===== src/rtl/mips32_ifetch_if.sv =====
// Bus bundle of the MIPS32 fetch stage: instruction-memory req/gnt/rvalid
// channel plus the valid/ready handshake towards decode.
interface mips32_ifetch_if;
  logic        imem_req;
  logic [31:0] imem_addr;
  logic        imem_gnt;
  logic        imem_rvalid;
  logic [31:0] imem_rdata;
  logic        if_valid;
  logic        if_ready;
  logic [31:0] if_instr;
  logic [31:0] if_pc;

  modport master (
    output imem_req, imem_addr, if_valid, if_instr, if_pc,
    input  imem_gnt, imem_rvalid, imem_rdata, if_ready
  );

  modport slave (
    input  imem_req, imem_addr, if_valid, if_instr, if_pc,
    output imem_gnt, imem_rvalid, imem_rdata, if_ready
  );
endinterface


===== src/rtl/mips32_ifetch.sv =====
// Instruction-fetch front end: owns the fetch PC, issues in-order imem reads,
// buffers returned words in a prefetch FIFO and flushes on EX redirects.
module mips32_ifetch #(
  parameter int unsigned DEPTH    = 4,
  parameter logic [31:0] RESET_PC = 32'h0000_0000
) (
  input  logic            clk,
  input  logic            rst_n,
  mips32_ifetch_if.master bus,
  input  logic            redirect,
  input  logic [31:0]     redirect_pc,
  output logic [31:0]     pc,
  output logic            err
);
  localparam int unsigned   PW      = (DEPTH > 1) ? $clog2(DEPTH) : 1;
  localparam int unsigned   CW      = PW + 1;
  localparam logic [CW-1:0] DEPTH_C = CW'(DEPTH);
  localparam logic [CW-1:0] ZERO_C  = CW'(1'b0);
  localparam logic [CW-1:0] ONE_C   = CW'(1'b1);
  localparam logic [PW-1:0] PONE_C  = PW'(1'b1);

  typedef enum logic [1:0] {
    S_BOOT  = 2'd0,
    S_FETCH = 2'd1,
    S_DRAIN = 2'd2
  } state_e;

  state_e        state_q, state_d;
  logic [31:0]   pc_q, pc_d;
  logic          req_q, req_d;
  logic          err_q, err_d;
  logic [CW-1:0] out_q, out_d;
  logic [CW-1:0] cnt_q, cnt_d;
  logic [PW-1:0] wr_q, wr_d, rd_q, rd_d;
  logic [PW-1:0] aw_q, aw_d, ar_q, ar_d;
  logic          valid_q, valid_d;
  logic [31:0]   instr_q, instr_d;
  logic [31:0]   ipc_q, ipc_d;

  logic [31:0]   fifo_instr_mem [DEPTH];
  logic [31:0]   fifo_pc_mem    [DEPTH];
  logic [31:0]   addr_mem       [DEPTH];

  logic          gnt_acc_s, rv_acc_s, redir_s, push_s, pop_s;
  logic [31:0]   rsp_addr_s;
  logic [CW-1:0] remain_s;

  // Next-state: bus accounting, PC, prefetch FIFO with registered head, FSM.
  always_comb begin
    gnt_acc_s  = req_q & bus.imem_gnt;
    // A response is only legal while something is outstanding.
    rv_acc_s   = bus.imem_rvalid & (out_q != ZERO_C);
    redir_s    = redirect & (state_q != S_BOOT);
    push_s     = rv_acc_s & (state_q == S_FETCH) & ~redir_s;
    pop_s      = valid_q & bus.if_ready;
    rsp_addr_s = addr_mem[ar_q];

    state_d  = state_q;
    pc_d     = pc_q;
    err_d    = err_q | (bus.imem_rvalid & (out_q == ZERO_C));
    out_d    = out_q + (gnt_acc_s ? ONE_C : ZERO_C) - (rv_acc_s ? ONE_C : ZERO_C);
    aw_d     = gnt_acc_s ? (aw_q + PONE_C) : aw_q;
    ar_d     = rv_acc_s ? (ar_q + PONE_C) : ar_q;
    cnt_d    = cnt_q;
    wr_d     = wr_q;
    rd_d     = rd_q;
    instr_d  = instr_q;
    ipc_d    = ipc_q;
    remain_s = cnt_q - (pop_s ? ONE_C : ZERO_C);

    if (redir_s) begin
      pc_d = redirect_pc & 32'hFFFF_FFFC;
    end else if (gnt_acc_s) begin
      pc_d = pc_q + 32'd4;
    end else begin
      pc_d = pc_q;
    end

    if (redir_s) begin
      cnt_d = ZERO_C;
      wr_d  = PW'(1'b0);
      rd_d  = PW'(1'b0);
    end else begin
      cnt_d = remain_s + (push_s ? ONE_C : ZERO_C);
      wr_d  = push_s ? (wr_q + PONE_C) : wr_q;
      rd_d  = pop_s ? (rd_q + PONE_C) : rd_q;
      // Head comes from storage if anything survives the pop, else bypasses the push.
      if (remain_s != ZERO_C) begin
        instr_d = fifo_instr_mem[rd_d];
        ipc_d   = fifo_pc_mem[rd_d];
      end else if (push_s) begin
        instr_d = bus.imem_rdata;
        ipc_d   = rsp_addr_s;
      end else begin
        instr_d = instr_q;
        ipc_d   = ipc_q;
      end
    end
    valid_d = (cnt_d != ZERO_C);

    case (state_q)
      S_BOOT:  state_d = S_FETCH;
      S_FETCH: begin
        if (redir_s && (out_d != ZERO_C)) begin
          state_d = S_DRAIN;
        end else begin
          state_d = S_FETCH;
        end
      end
      S_DRAIN: begin
        if (out_d == ZERO_C) begin
          state_d = S_FETCH;
        end else begin
          state_d = S_DRAIN;
        end
      end
      default: state_d = S_BOOT;
    endcase

    req_d = (state_d == S_FETCH) && ((out_d + cnt_d) < DEPTH_C);
  end

  // Control and output registers.
  always_ff @(posedge clk or negedge rst_n) begin
    if (!rst_n) begin
      state_q <= S_BOOT;
      pc_q    <= RESET_PC;
      req_q   <= 1'b0;
      err_q   <= 1'b0;
      out_q   <= ZERO_C;
      cnt_q   <= ZERO_C;
      wr_q    <= PW'(1'b0);
      rd_q    <= PW'(1'b0);
      aw_q    <= PW'(1'b0);
      ar_q    <= PW'(1'b0);
      valid_q <= 1'b0;
      instr_q <= 32'd0;
      ipc_q   <= 32'd0;
    end else begin
      state_q <= state_d;
      pc_q    <= pc_d;
      req_q   <= req_d;
      err_q   <= err_d;
      out_q   <= out_d;
      cnt_q   <= cnt_d;
      wr_q    <= wr_d;
      rd_q    <= rd_d;
      aw_q    <= aw_d;
      ar_q    <= ar_d;
      valid_q <= valid_d;
      instr_q <= instr_d;
      ipc_q   <= ipc_d;
    end
  end

  // FIFO payload and in-flight request-address queue storage.
  always_ff @(posedge clk or negedge rst_n) begin
    if (!rst_n) begin
      for (int i = 0; i < int'(DEPTH); i++) begin
        fifo_instr_mem[i] <= 32'd0;
        fifo_pc_mem[i]    <= 32'd0;
        addr_mem[i]       <= 32'd0;
      end
    end else begin
      if (push_s) begin
        fifo_instr_mem[wr_q] <= bus.imem_rdata;
        fifo_pc_mem[wr_q]    <= rsp_addr_s;
      end
      if (gnt_acc_s) begin
        addr_mem[aw_q] <= pc_q;
      end
    end
  end

  assign bus.imem_req  = req_q;
  assign bus.imem_addr = pc_q;
  assign bus.if_valid  = valid_q;
  assign bus.if_instr  = instr_q;
  assign bus.if_pc     = ipc_q;
  assign pc            = pc_q;
  assign err           = err_q;
endmodule


===== src/flat_wrapper.sv =====
// flat-port wrapper written by rule: the top's interface ports become plain ports
module mips32_ifetch_flat 
#(
  parameter int unsigned DEPTH    = 4,
  parameter logic [31:0] RESET_PC = 32'h0000_0000
)
  (clk, rst_n, redirect, redirect_pc, pc, err, bus_imem_req, bus_imem_addr, bus_if_valid, bus_if_instr, bus_if_pc, bus_imem_gnt, bus_imem_rvalid, bus_imem_rdata, bus_if_ready);
  mips32_ifetch_if bus_i ();
  input  logic clk;
  input  logic rst_n;
  input  logic redirect;
  input  logic [31:0] redirect_pc;
  output logic [31:0] pc;
  output logic err;
  output wire logic [$bits(bus_i.imem_req)-1:0] bus_imem_req;
  output wire logic [$bits(bus_i.imem_addr)-1:0] bus_imem_addr;
  output wire logic [$bits(bus_i.if_valid)-1:0] bus_if_valid;
  output wire logic [$bits(bus_i.if_instr)-1:0] bus_if_instr;
  output wire logic [$bits(bus_i.if_pc)-1:0] bus_if_pc;
  input wire logic [$bits(bus_i.imem_gnt)-1:0] bus_imem_gnt;
  input wire logic [$bits(bus_i.imem_rvalid)-1:0] bus_imem_rvalid;
  input wire logic [$bits(bus_i.imem_rdata)-1:0] bus_imem_rdata;
  input wire logic [$bits(bus_i.if_ready)-1:0] bus_if_ready;
  assign bus_imem_req = bus_i.imem_req;
  assign bus_imem_addr = bus_i.imem_addr;
  assign bus_if_valid = bus_i.if_valid;
  assign bus_if_instr = bus_i.if_instr;
  assign bus_if_pc = bus_i.if_pc;
  assign bus_i.imem_gnt = bus_imem_gnt;
  assign bus_i.imem_rvalid = bus_imem_rvalid;
  assign bus_i.imem_rdata = bus_imem_rdata;
  assign bus_i.if_ready = bus_if_ready;
  mips32_ifetch #(.DEPTH(DEPTH), .RESET_PC(RESET_PC)) u_core (.clk(clk), .rst_n(rst_n), .bus(bus_i), .redirect(redirect), .redirect_pc(redirect_pc), .pc(pc), .err(err));
endmodule

===== config.mk =====
export PLATFORM = asap7
export DESIGN_NAME = mips32_ifetch_flat
export DESIGN_NICKNAME = d
export VERILOG_FILES = /design/src/rtl/mips32_ifetch_if.sv /design/src/rtl/mips32_ifetch.sv /design/src/flat_wrapper.sv
export SDC_FILE = /design/constraint.sdc
export NUM_CORES = 1
export LEC_CHECK = 0
export BUFFER_PORTS_ARGS = -buffer_cell BUFx2_ASAP7_75t_R
export CORE_MARGIN = 1
export CORE_UTILIZATION = 60
export CORNER = BC
export DETAILED_ROUTE_END_ITERATION = 12
export MAX_ROUTING_LAYER = M5
export PLACE_DENSITY = 0.81
export SYNTH_ARGS = -nofsm -noshare
export SYNTH_HDL_FRONTEND = slang
export SYNTH_SLANG_ARGS = --single-unit

===== constraint.sdc =====
# times in ps, capacitances in fF
create_clock -name clk -period 310 [get_ports clk]
set_input_delay 0 -clock clk [delete_from_list [all_inputs] [get_ports clk]]
set_output_delay 0 -clock clk [all_outputs]
set_load 2 [all_outputs]

Yosys cells after proc, flatten, opt, wreduce, memory -nomap -nowiden
Cells that the tools add are included.
- input bits: 70
- register bits: 499
- word-level logic and storage cells: 108
- output and inout bits: 131
- magnitude comparators: 7
- eq/ne operators: 3
- add/subtract/negate cells: 10
- bitwise gates (word level): 13
- multiplexer cells: 34
- reductions and logical operators: 16
- operator list (kind ; count):
    two-way mux 32 bit ; 14
    bitwise mux 128 bit ; 3
    binary-select mux 32 bit (select 2 bit) ; 3
    demux 32 bit (select 2 bit) ; 2
    adder 32 x 3 -> 32 bit, second input constant ; 1
    >= comparator 3 bit, second input constant ; 4
    two-way mux 2 bit ; 6
    inverter 2 -> 3 bit ; 4
    nonzero test 3 bit ; 4
    adder 3 bit ; 3
    adder 2 x 1 -> 2 bit, second input constant ; 4
    nonzero test 2 bit ; 4
    AND 1 bit ; 7
    zero test 3 bit ; 2
    less-than comparator 3 x 1 -> 1 bit, second input constant ; 2
    one-hot mux 2 bit (3 select lines) ; 1
    subtractor 3 bit ; 2
    == test 2 x 1 -> 1 bit, second input constant ; 2
    logical AND 1 bit ; 4
    two-way mux 1 bit ; 4
    less-than comparator 3 bit, second input constant ; 1
    two-way mux 3 bit ; 1
    == test 2 bit, second input constant ; 1
    zero test 2 bit ; 1
    other kinds (3) ; 3

Logic depth before layout (Yosys ltp)
Gate-level depths: netlist of the first run.
- word-level depth: 10
- gate-level depth with buffers: 10

Least setup slack after synthesis of the first run
OpenSTA, ideal clock, no wires.
- path kind: register to register
- from: register u_core.out_q[1]
- to: register u_core.req_q, in the netlist u_core.bus.imem_req
- setup slack: 44.4 ps
- clock period less this slack: 265.6 ps
- arrival: 250.9 ps
- data required time: 295.4 ps
- stages on the path, launching flop included: 11
- cell sequence: DFFASRHQNx1 -> NAND2x1 -> AO21x1 -> AND2x2 -> FAx1 -> XOR2x2 -> XNOR2x2 -> AND3x1 -> AO21x1 -> OA21x2 -> OA21x2
- word-level cells in the longest chain between the ends: 10
- RTL lines (what ; RTL line ; text):
    from (decl) ; mips32_ifetch.sv:32 ; logic [CW-1:0] out_q, out_d;
    from (signal assigned) ; mips32_ifetch.sv:144 ; out_q <= out_d;
    branches (longest 3 deep; another with adder 3 bit) ; - ;
    subtractor 3 bit * ; mips32_ifetch.sv:61 ; out_d = out_q + (gnt_acc_s ? ONE_C : ZERO_C) - (rv_acc_s ? ONE_C : ZERO_C);
    nonzero test 3 bit ; mips32_ifetch.sv:104 ; if (redir_s && (out_d != ZERO_C)) begin
    logical AND 1 bit ; mips32_ifetch.sv:104 ;
    two-way mux 2 bit ; mips32_ifetch.sv:104 ;
    one-hot mux 2 bit (3 select lines) * ; mips32_ifetch.sv:101 ; case (state_q)
    net u_core.state_d[0] ; mips32_ifetch.sv:28 ; state_e state_q, state_d;
    == test 2 x 1 -> 1 bit * ; mips32_ifetch.sv:120 ; req_d = (state_d == S_FETCH) && ((out_d + cnt_d) < DEPTH_C);
    logical AND 1 bit * ; mips32_ifetch.sv:120 ;
    net u_core.req_d ; mips32_ifetch.sv:30 ; logic req_q, req_d;
    to (signal assigned) ; mips32_ifetch.sv:142 ; req_q <= req_d;
    to (decl) ; mips32_ifetch.sv:30 ;
Mark *: on every way through the listed nets, which the timed path passes.
A chain may end at the register's enable or synchronous reset.

Worst setup path after layout of the first run
- from: register u_core.pc_q[5], in the netlist u_core.bus.imem_addr[5]
- to: register u_core.pc_q[28], in the netlist u_core.bus.imem_addr[28]
- word-level cells in the longest chain between the ends: 3
- RTL lines (what ; RTL line ; text):
    from (decl) ; mips32_ifetch.sv:29 ; logic [31:0] pc_q, pc_d;
    from (signal assigned) ; mips32_ifetch.sv:141 ; pc_q <= pc_d;
    adder 32 x 3 -> 32 bit ; mips32_ifetch.sv:74 ; pc_d = pc_q + 32'd4;
    two-way mux 32 bit ; mips32_ifetch.sv:73 ; end else if (gnt_acc_s) begin
    two-way mux 32 bit ; mips32_ifetch.sv:71 ; if (redir_s) begin
Every way passes these cells. The select of a mux whose other input is x is not followed.

==> results of run 1 <==
per-layer routing:
layer | track usage | vias to the layer above
M2 | 0.337 | 14800
M3 | 0.290 | 2344
M1 | - | 9631
M7 | - | -
M5 | 0.0164 | 0
M4 | 0.0246 | 149
M6 | - | 0
cell usage after synthesis (all sizes together):
| master | count |
|---|---|
| OR4 | 11 |
| AND5 | 1 |
| NOR2 | 195 |
| AOI22 | 1 |
| NAND3 | 4 |
| XOR2 | 3 |
| DFFASRHQN | 479 |
| OA211 | 31 |
| OAI21 | 36 |
| AOI211 | 124 |
| OR5 | 3 |
| TIEHI | 1 |
| BUF | 229 |
| OA21 | 309 |
| AND3 | 152 |
| AND2 | 20 |
| XNOR2 | 23 |
| OR2 | 36 |
| AO21 | 293 |
| AO22 | 2 |
| FA | 1 |
| AND4 | 2 |
| TIELO | 1 |
| OR3 | 88 |
| INV | 143 |
| AOI21 | 2 |
| NAND2 | 258 |
registers in the layout, indices dropped and copies added, names as in the netlist, 2 cells and up:
name	cells
u_core.addr_mem	120
u_core.ar_q	2
u_core.aw_q	2
u_core.bus.if_instr	32
u_core.bus.if_pc	30
u_core.bus.imem_addr	30
u_core.cnt_q	3
u_core.fifo_instr_mem	128
u_core.fifo_pc_mem	120
u_core.out_q	3
u_core.rd_q	2
u_core.state_q	2
u_core.wr_q	2
logic make-up after synthesis:
logic type,share of synthesized area
AO/OA/AOI/OAI,0.240
adder cells (fa/ha/maj),0.000560
buffers and inverters,0.0632
flip-flops,0.498
XOR/XNOR,0.0115
other,0.000240
AND/OR/NAND/NOR,0.187
cells in the final DEF, fill, tap and decap left out, drive strengths merged:
master / n
NAND2: 258
CKINVDC: 1
NOR2: 195
INV: 148
AND3: 152
OR2: 36
AND4: 2
OR4: 11
DFFASRHQN: 479
AND2: 20
OAI21: 36
XOR2: 3
NAND3: 4
AND5: 1
TIELO: 6
AOI22: 1
AOI21: 2
OR5: 3
OA211: 31
BUF: 706
AO21: 293
OA21: 309
AOI211: 124
XNOR2: 23
AO22: 2
FA: 1
TIEHI: 479
OR3: 88
worst min-delay path: stages:
cell    delay (ps)
BUFx2           10
BUFx2           12
BUFx2           12
BUFx2           12
BUFx2           12
BUFx2           16
AO21x1          16
power by group:
part / switching (mW) / internal, mW / total, mW
Sequential: 0.807 / 3.81 / 4.61
Clock: 0.808 / 0.894 / 1.70
Combinational: 3.62 / 3.59 / 7.22
Total: 5.24 / 8.29 / 13.5
how the worst max path moves through the flow:
stage | from | to | slack (ps)
finish | u_core.bus.imem_addr[5]$_DFFE_PN0P_ | u_core.bus.imem_addr[28]$_DFFE_PN0P_ | 18
global route | u_core.out_q[1]$_DFF_PN0_ | u_core.bus.imem_req$_DFF_PN0_ | 13
CTS | u_core.out_q[1]$_DFF_PN0_ | u_core.bus.imem_req$_DFF_PN0_ | 23
detailed placement | u_core.out_q[1]$_DFF_PN0_ | u_core.bus.imem_req$_DFF_PN0_ | 31
global placement | u_core.out_q[1]$_DFF_PN0_ | u_core.bus.imem_req$_DFF_PN0_ | 36
floorplan | u_core.out_q[1]$_DFF_PN0_ | u_core.bus.imem_req$_DFF_PN0_ | 44
area by class of cell:
class	instances	area, sq um	area share
Clock buffer	37	9.72	0.0222
Timing Repair Buffer	669	52.5	0.120
Inverter	143	6.25	0.0143
Multi-Input combinational cell	1595	160	0.366
Tie cell	485	21.2	0.0485
Sequential cell	479	182	0.415
Clock inverter	6	0.773	0.00177
Tap cell	180	5.25	0.0120
per-stage QoR:
stage                     worst slack (ps)  instance area (sq um)
final                                 18.2                    437
after global placement                35.7                    398
after CTS                             22.9                    437
after global routing                  13.2                    437
after detailed placement              31.3                    398
after floorplan                       44.4                    386
==> flow_metrics.py, run 1 <==
metrics = {
    "sta": {
        "max-slew-margin-rel": 0.342,
        "max_freq_ghz": 3.43,
        "min_period_ps": 292,
        "finalHoldViolCount": 0,
        "rsz0062_at_grt": "no",
        "fin_crit_sh": 0.941,
        "setup_tns_ps": 0,
        "hold_ws_ps": 2.50,
        "maxSlewViolCount": 0,
        "worst_pin_slew_ps": 211,
        "setup_viol": 0,
        "skew_ps": 11.6,
    },
    "detailed_routing": {
        "wire_per_inst_microns": 2.26,
        "drt_iter0_drc": 716,
        "drc": 0,
        "top_layer": "M5",
        "m2_length_microns": 2700,
        "wl_m3_microns": 4150,
        "via_count": 27000,
        "wirelength_microns": 8140,
        "antenna_left": 0,
        "routed-wl-m4_microns": 1150,
        "firstDrtPassIters": 4,
        "drt-vias-per-instance": 7.50,
    },
    "cells_and_area": {
        "nFillCells": 2574,
        "syn_to_final_growth_pct": 20.0,
        "final_util": 0.732,
        "nNetsFinal": 3469,
        "finalNonFillerCells": 3594,
        "antenna_cells": 0,
        "drive_gt1_frac": 0.336,
    },
    "flow_run": {
        "cap_violations": 0,
    },
    "clock_tree": {
        "cts_setup_buffers": 0,
        "numCtsBuffers": 25,
        "htreeDepth": 1,
        "clock_path_buffers": 3,
        "insertion_delay_ps": 76,
        "cts.clk_slew.worst_paths_ps": 15,
        "root_buffer": "BUFx8",
        "tritoncts": "built",
        "ctsHoldBuffers": 400,
        "cts.sinks": 479,
    },
    "hold_path": {
        "whs_path_depth": 7,
        "min_to": "u_core.fifo_instr_mem[120]$_DFFE_PN0P_",
        "holdCritStartpoint": "bus_imem_rdata[24]",
        "min_path_type": "primary input to flip-flop",
    },
    "power": {
        "finalPower_mw": 13.5,
        "vdd_drop_max_v": 0.0121,
        "power_leakage_nw": 216,
        "power_density_mw_per_mm2": 30900,
    },
    "floorplan": {
        "die_w_microns": 26.6,
        "pin_count": 201,
        "die_h_microns": 26.6,
        "core.rowCount": 90,
        "start_util": 0.610,
        "coreArea_sq_um": 597,
        "dieArea_sq_um": 710,
    },
    "status": {
        "outcome": "completed",
    },
    "synthesis": {
        "yosysSeqAreaShare": 0.498,
        "syn-cell-area_sq_um": 364,
        "yosysTopAreaCell": "DFFASRHQNx1",
        "synth_warnings": 1,
        "synthTopCellsByArea": "DFFASRHQNx1 50%, OA21x2 8.7%, AO21x1 7.0%",
        "synth_top_cell_area_share": 0.498,
        "syn_inst": 2448,
        "ys_types": 32,
        "syn_area_per_cell_sq_um": 0.149,
        "ys_ff_latch": 479,
    },
    "placement": {
        "dpl.cell_count": 3151,
        "place.gp.congestion": 0.621,
        "port_buffers": 192,
        "dp_hpwl_microns": 4870,
    },
    "critical_path": {
        "r2r-end": "u_core.bus.imem_addr[28]$_DFFE_PN0P_",
        "crit_cells": 8,
        "cp_top_family": "simple AND/OR/NAND/NOR gates",
        "critical_path_buf_inv_count": 2,
        "cp-start-kind": "flip-flop",
        "reg2reg_from": "u_core.bus.imem_addr[5]$_DFFE_PN0P_",
        "cp_slowest_stage_delay_ps": 54,
        "cp_cell_sequence": "OR4x1 > OR4x2 > OR5x1 > BUFx3 > OR3x1 > XNOR2x2 > AO21x1 > BUFx2",
        "rrSetupSlack_ps": 18,
        "arrival_ps": 349,
        "reg2reg_depth": 8,
        "crit_required_ps": 368,
        "crit_slowest_cell": "DFFASRHQNx1",
        "worstSetupPathType": "flip-flop to flip-flop",
        "endpoint_kind": "flip-flop",
        "crit_fanout": 7,
    },
    "global_routing": {
        "globalRouteOverflowTotal": 0,
        "grt_pass1_wl_microns": 12900,
        "grt_pass1_vias": 24800,
        "grtUsageTotal": 0.178,
        "grt_max_degree": 85,
    },
}
No activity file was read; power rests on OpenSTA's default activity.
==> run 2: changes to the inputs <==
--- a/config.mk
+++ b/config.mk
@@ -7,11 +7,10 @@
 export LEC_CHECK = 0
 export BUFFER_PORTS_ARGS = -buffer_cell BUFx2_ASAP7_75t_R
 export CORE_MARGIN = 1
-export CORE_UTILIZATION = 60
+export CORE_UTILIZATION = 45
 export CORNER = BC
 export DETAILED_ROUTE_END_ITERATION = 12
 export MAX_ROUTING_LAYER = M5
-export PLACE_DENSITY = 0.81
 export SYNTH_ARGS = -nofsm -noshare
 export SYNTH_HDL_FRONTEND = slang
 export SYNTH_SLANG_ARGS = --single-unit
==> constraint.sdc (replaced) <==
# times in ps, capacitances in fF
create_clock -name clk -period 310 [get_ports clk]
set_input_delay 77.5 -clock clk [delete_from_list [all_inputs] [get_ports clk]]
set_output_delay 77.5 -clock clk [all_outputs]
set_load 2 [all_outputs]
==> flow_metrics.py, run 2 (same netlist as run 1, synthesis figures left out) <==
metrics = {
    "detailed_routing": {
        "firstDrtPassIters": 5,
        "drt-vias-per-instance": 7.45,
        "antenna_left": 0,
        "wirelength_microns": 8060,
        "wire_per_inst_microns": 2.44,
        "drt_iter0_drc": 576,
        "via_count": 24600,
        "drc": 0,
    },
    "global_routing": {
        "grtUsageTotal": 0.134,
        "grt_pass1_wl_microns": 12500,
        "grt_max_degree": 92,
        "globalRouteOverflowTotal": 0,
        "grt_pass1_vias": 22500,
    },
    "clock_tree": {
        "ctsHoldBuffers": 0,
        "htreeDepth": 1,
        "root_buffer": "BUFx8",
        "cts_setup_buffers": 0,
        "tritoncts": "built",
        "ctsResizeCount": 0,
        "numCtsBuffers": 26,
        "cts.clk_slew.worst_paths_ps": 14,
        "cts.sinks": 479,
        "insertion_delay_ps": 77,
        "clock_path_buffers": 3,
    },
    "critical_path": {
        "r2r-end": "u_core.bus.imem_req$_DFF_PN0_",
        "cp-start-kind": "flip-flop",
        "cp-endpoint": "u_core.bus.imem_req$_DFF_PN0_",
        "worstSetupPathType": "flip-flop to flip-flop",
        "rrSetupSlack_ps": 40,
        "reg2reg_from": "u_core.out_q[0]$_DFF_PN0_",
        "arrival_ps": 330,
        "cp-startpoint": "u_core.out_q[0]$_DFF_PN0_",
        "reg2reg_depth": 10,
        "endpoint_kind": "flip-flop",
        "crit_required_ps": 370,
        "crit_fanout": 4,
    },
    "power": {
        "power_density_mw_per_mm2": 32400,
        "vdd_drop_max_v": 0.0111,
        "p_int_mw": 8.22,
        "clkPwrFrac": 0.130,
        "power_frac_seq": 0.342,
        "p_comb_frac": 0.528,
        "power_leakage_nw": 201,
        "p_switching_mw": 5.16,
        "finalPower_mw": 13.4,
        "switching_share": 0.386,
    },
    "floorplan": {
        "coreArea_sq_um": 805,
        "start_util": 0.453,
        "die_h_microns": 30.5,
        "dieArea_sq_um": 928,
        "core.rowCount": 105,
        "pin_count": 201,
        "die_w_microns": 30.5,
    },
    "cells_and_area": {
        "syn_to_final_growth_pct": 13.5,
        "regMostFlops": "u_core.fifo_instr_mem",
        "largest_register_ff_count": 128,
        "fin_area_sq_um": 414,
        "drive_gt1_frac": 0.254,
        "nNetsFinal": 3093,
        "reg_top3": "u_core.fifo_instr_mem x128, u_core.addr_mem x120, u_core.fifo_pc_mem x120",
        "antenna_cells": 0,
        "final_util": 0.514,
        "mostFrequentLayoutCells": "479 x DFFASRHQNx1, 479 x TIEHIx1, 309 x OA21x2",
    },
    "sta": {
        "rsz0062_at_grt": "no",
        "max-slew-margin-rel": 0.512,
        "fin_crit_sh": 0.871,
        "setup_slack_ps": 40.1,
        "maxSlewViolCount": 0,
        "worst_pin_slew_ps": 156,
        "skew_ps": 9.41,
        "setup_tns_ps": 0,
        "max_freq_ghz": 3.70,
        "finalHoldViolCount": 0,
        "setup_viol": 0,
        "min_period_ps": 270,
    },
    "placement": {
        "port_buffers": 192,
        "dp_hpwl_microns": 5260,
        "place.gp.congestion": 0.590,
        "dp_slack_ps": 10.1,
        "place_area_sq_um": 403,
    },
    "flow_run": {
        "cap_violations": 0,
    },
    "hold_path": {
        "min_path_type": "primary input to async pin",
    },
    "status": {
        "outcome": "completed",
    },
}
-- run 2: changes by cell type in the layout (fill, tap and decap cells not counted), sizes merged --
cell / change
BUF: -375
CKINVDC: -1
INV: +1
-- run 2: per-layer routing --
layer | global-route usage | wire (microns) | vias to the layer above | share of wire
M7 | - | 0 | - | 0
M6 | - | 0 | 0 | 0
M5 | 0.0151 | 193 | 0 | 0.024
M4 | 0.0146 | 589 | 146 | 0.073
M3 | 0.210 | 3960 | 1255 | 0.49
M2 | 0.263 | 3310 | 14300 | 0.41
M1 | - | - | 8880 | -
-- run 2: cell type report --
type | instances | area [sq um]
fillers | 4182 | 392
flip-flops and latches | 479 | 182
multi-input cells | 1595 | 160
repair buffers | 292 | 26.2
tie cells | 485 | 21.2
clock buffers | 39 | 10.1
well taps | 263 | 7.67
inverters | 143 | 6.25
clock inverters | 6 | 0.481
-- run 2: worst min path at each step --
stage | startpoint | end | slack (ps) | cells past startpoint
6_report | rst_n | u_core.bus.if_pc[7]$_DFFE_PN0P_ | 6 | 1
5_1_grt | rst_n | u_core.bus.if_pc[7]$_DFFE_PN0P_ | 3 | 1
4_1_cts | rst_n | u_core.bus.if_pc[7]$_DFFE_PN0P_ | 2 | 1
3_5_place_dp | u_core.addr_mem[66]$_DFFE_PN0P_ | u_core.addr_mem[66]$_DFFE_PN0P_ | 47 | 2
3_3_place_gp | u_core.fifo_pc_mem[27]$_DFFE_PN0P_ | u_core.fifo_pc_mem[27]$_DFFE_PN0P_ | 47 | 2
2_1_floorplan | u_core.addr_mem[66]$_DFFE_PN0P_ | u_core.addr_mem[66]$_DFFE_PN0P_ | 46 | 2
-- run 2: power groups by stage --
stage	combinational (mW)	clock, mW	sequential [mW]
2_1_floorplan	5.88	0	4.56
3_3_place_gp	7.02	0	4.62
3_5_place_dp	7.06	0	4.64
4_1_cts	7.08	1.76	4.59
5_1_grt	7.40	1.82	4.64
6_report	7.06	1.74	4.58
-- run 2: worst max-delay path, cell delays in order, from the launching register on --
cell and delay [ps]:
DFFASRHQNx1 53, AND2x2 24, AO21x1 17, AND2x2 17, FAx1 16, XOR2x2 28
XNOR2x2 24, AND3x1 25, AO21x1 16, OA21x2 17, OA21x2 16
-- run 2: metrics by stage --
step                hold WS (ps)  std cells
finish                      5.64       3302
global route                3.38       3302
CTS                         1.84       3302
detailed placement          46.8       3257
global placement            47.1       3257
floorplan                   45.8       2931
==> run 3: changes to the inputs <==
--- a/config.mk
+++ b/config.mk
@@ -9,8 +9,10 @@
 export CORE_MARGIN = 1
 export CORE_UTILIZATION = 45
 export CORNER = BC
+export CTS_CLUSTER_DIAMETER = 30
 export DETAILED_ROUTE_END_ITERATION = 12
 export MAX_ROUTING_LAYER = M5
+export PLACE_DENSITY = 0.64
 export SYNTH_ARGS = -nofsm -noshare
 export SYNTH_HDL_FRONTEND = slang
 export SYNTH_SLANG_ARGS = --single-unit
==> flow_metrics.py, run 3 (same netlist as run 1, synthesis figures left out) <==
metrics = {
    "critical_path": {
        "cp-start-kind": "flip-flop",
        "crit_required_ps": 370,
        "reg2reg_depth": 7,
        "worstSetupPathType": "flip-flop to flip-flop",
        "arrival_ps": 339,
        "endpoint_kind": "flip-flop",
        "crit_fanout": 7,
    },
    "floorplan": {
        "start_util": 0.453,
        "coreArea_sq_um": 805,
        "die_w_microns": 30.5,
        "pin_count": 201,
        "core.rowCount": 105,
        "dieArea_sq_um": 928,
        "die_h_microns": 30.5,
    },
    "status": {
        "outcome": "completed",
    },
    "sta": {
        "setup_tns_ps": 0,
        "skew_ps": 15.7,
        "fin_crit_sh": 0.901,
        "finalHoldViolCount": 0,
        "hold_ws_ps": 4.83,
        "setup_viol": 0,
        "rsz0062_at_grt": "no",
        "max-slew-margin-rel": 0.342,
        "maxSlewViolCount": 0,
        "min_period_ps": 279,
        "setup_slack_ps": 30.6,
        "worst_pin_slew_ps": 211,
        "max_freq_ghz": 3.58,
    },
    "clock_tree": {
        "cts.clk_slew.worst_paths_ps": 22,
        "htreeDepth": 1,
        "clock_path_buffers": 3,
        "root_buffer": "BUFx8",
        "tritoncts": "built",
        "cts.sinks": 479,
        "numCtsBuffers": 27,
        "ctsResizeCount": 0,
        "cts_setup_buffers": 0,
        "insertion_delay_ps": 83,
        "ctsHoldBuffers": 0,
    },
    "detailed_routing": {
        "via_count": 24700,
        "m2_length_microns": 3200,
        "antenna_left": 0,
        "wl_m3_microns": 3880,
        "drc": 0,
        "wirelength_microns": 7910,
        "routed-wl-m4_microns": 681,
        "firstDrtPassIters": 4,
        "drt_iter0_drc": 488,
        "wire_per_inst_microns": 2.39,
        "drt-vias-per-instance": 7.48,
    },
    "global_routing": {
        "grtUsageTotal": 0.130,
        "grt_pass1_vias": 22600,
        "grt_pass1_wl_microns": 12300,
        "grt_max_degree": 118,
        "globalRouteOverflowTotal": 0,
    },
    "cells_and_area": {
        "nNetsFinal": 3094,
        "reg_top3": "u_core.fifo_instr_mem x128, u_core.addr_mem x120, u_core.fifo_pc_mem x120",
        "regMostFlops": "u_core.fifo_instr_mem",
        "mostFrequentLayoutCells": "479 x DFFASRHQNx1, 479 x TIEHIx1, 309 x OA21x2",
        "antenna_cells": 0,
        "syn_to_final_growth_pct": 13.7,
        "largest_register_ff_count": 128,
        "drive_gt1_frac": 0.255,
        "fin_area_sq_um": 414,
        "final_util": 0.515,
        "finalNonFillerCells": 3305,
    },
    "power": {
        "vdd_drop_max_v": 0.0104,
        "p_switching_mw": 5.20,
        "clkPwrFrac": 0.132,
        "power_frac_seq": 0.342,
        "p_int_mw": 8.23,
        "finalPower_mw": 13.4,
        "power_leakage_nw": 201,
        "p_comb_frac": 0.526,
        "switching_share": 0.387,
        "power_density_mw_per_mm2": 32400,
    },
    "placement": {
        "place.gp.congestion": 0.600,
        "place_area_sq_um": 403,
        "dpl.cell_count": 3257,
        "dp_slack_ps": 6.12,
        "port_buffers": 192,
        "dp_hpwl_microns": 5120,
    },
    "hold_path": {
        "whs_path_depth": 2,
        "min_path_type": "primary input to flip-flop",
    },
    "flow_run": {
        "cap_violations": 0,
    },
}
==> run 3: path summary, 6_finish.rpt <==
path / startpoint / to / slack, ps
setup / recovery: u_core.bus.imem_addr[5]$_DFFE_PN0P_ / u_core.bus.imem_addr[28]$_DFFE_PN0P_ / 31
hold / removal: redirect_pc[29] / u_core.bus.imem_addr[29]$_DFFE_PN0P_ / 5
setup reg to reg: u_core.bus.imem_addr[5]$_DFFE_PN0P_ / u_core.bus.imem_addr[28]$_DFFE_PN0P_ / 31
hold reg to reg: u_core.err$_DFF_PN0_ / u_core.err$_DFF_PN0_ / 47
max in group asynchronous: rst_n / u_core.addr_mem[123]$_DFFE_PN0P_ / 188
min in group asynchronous: rst_n / u_core.fifo_pc_mem[75]$_DFFE_PN0P_ / 6
==> run 3: layer usage <==
metal / GRT usage / part of all wire
M7: - / 0
M6: - / 0
M5: 0.0127 / 0.018
M4: 0.0140 / 0.086
M3: 0.204 / 0.49
M2: 0.259 / 0.40
==> run 3: final cells by class <==
class                   instances  area (sq um)
clock buffers                  35          9.65
clock inverters                13          1.49
fillers                      4092           391
inverters                     143          6.25
multi-input cells            1595           160
flip-flops and latches        479           182
well taps                     263          7.67
tie cells                     485          21.2
repair buffers                292          26.6
==> run 3: power groups by stage <==
stage / Combinational (mW) / Clock (mW) / Sequential [mW]
6_report: 7.07 / 1.77 / 4.59
5_1_grt: 7.40 / 1.85 / 4.64
4_1_cts: 7.08 / 1.79 / 4.59
3_5_place_dp: 7.06 / 0 / 4.64
3_3_place_gp: 7.01 / 0 / 4.62
2_1_floorplan: 5.88 / 0 / 4.56
==> run 3: worst max-delay path: stages, from the launching register on <==
cell and delay (ps):
DFFASRHQNx1 55, OR4x1 30, OR4x2 41, OR5x1 46, BUFx3 25, OR3x1 23, XNOR2x2 21, AO21x1 13
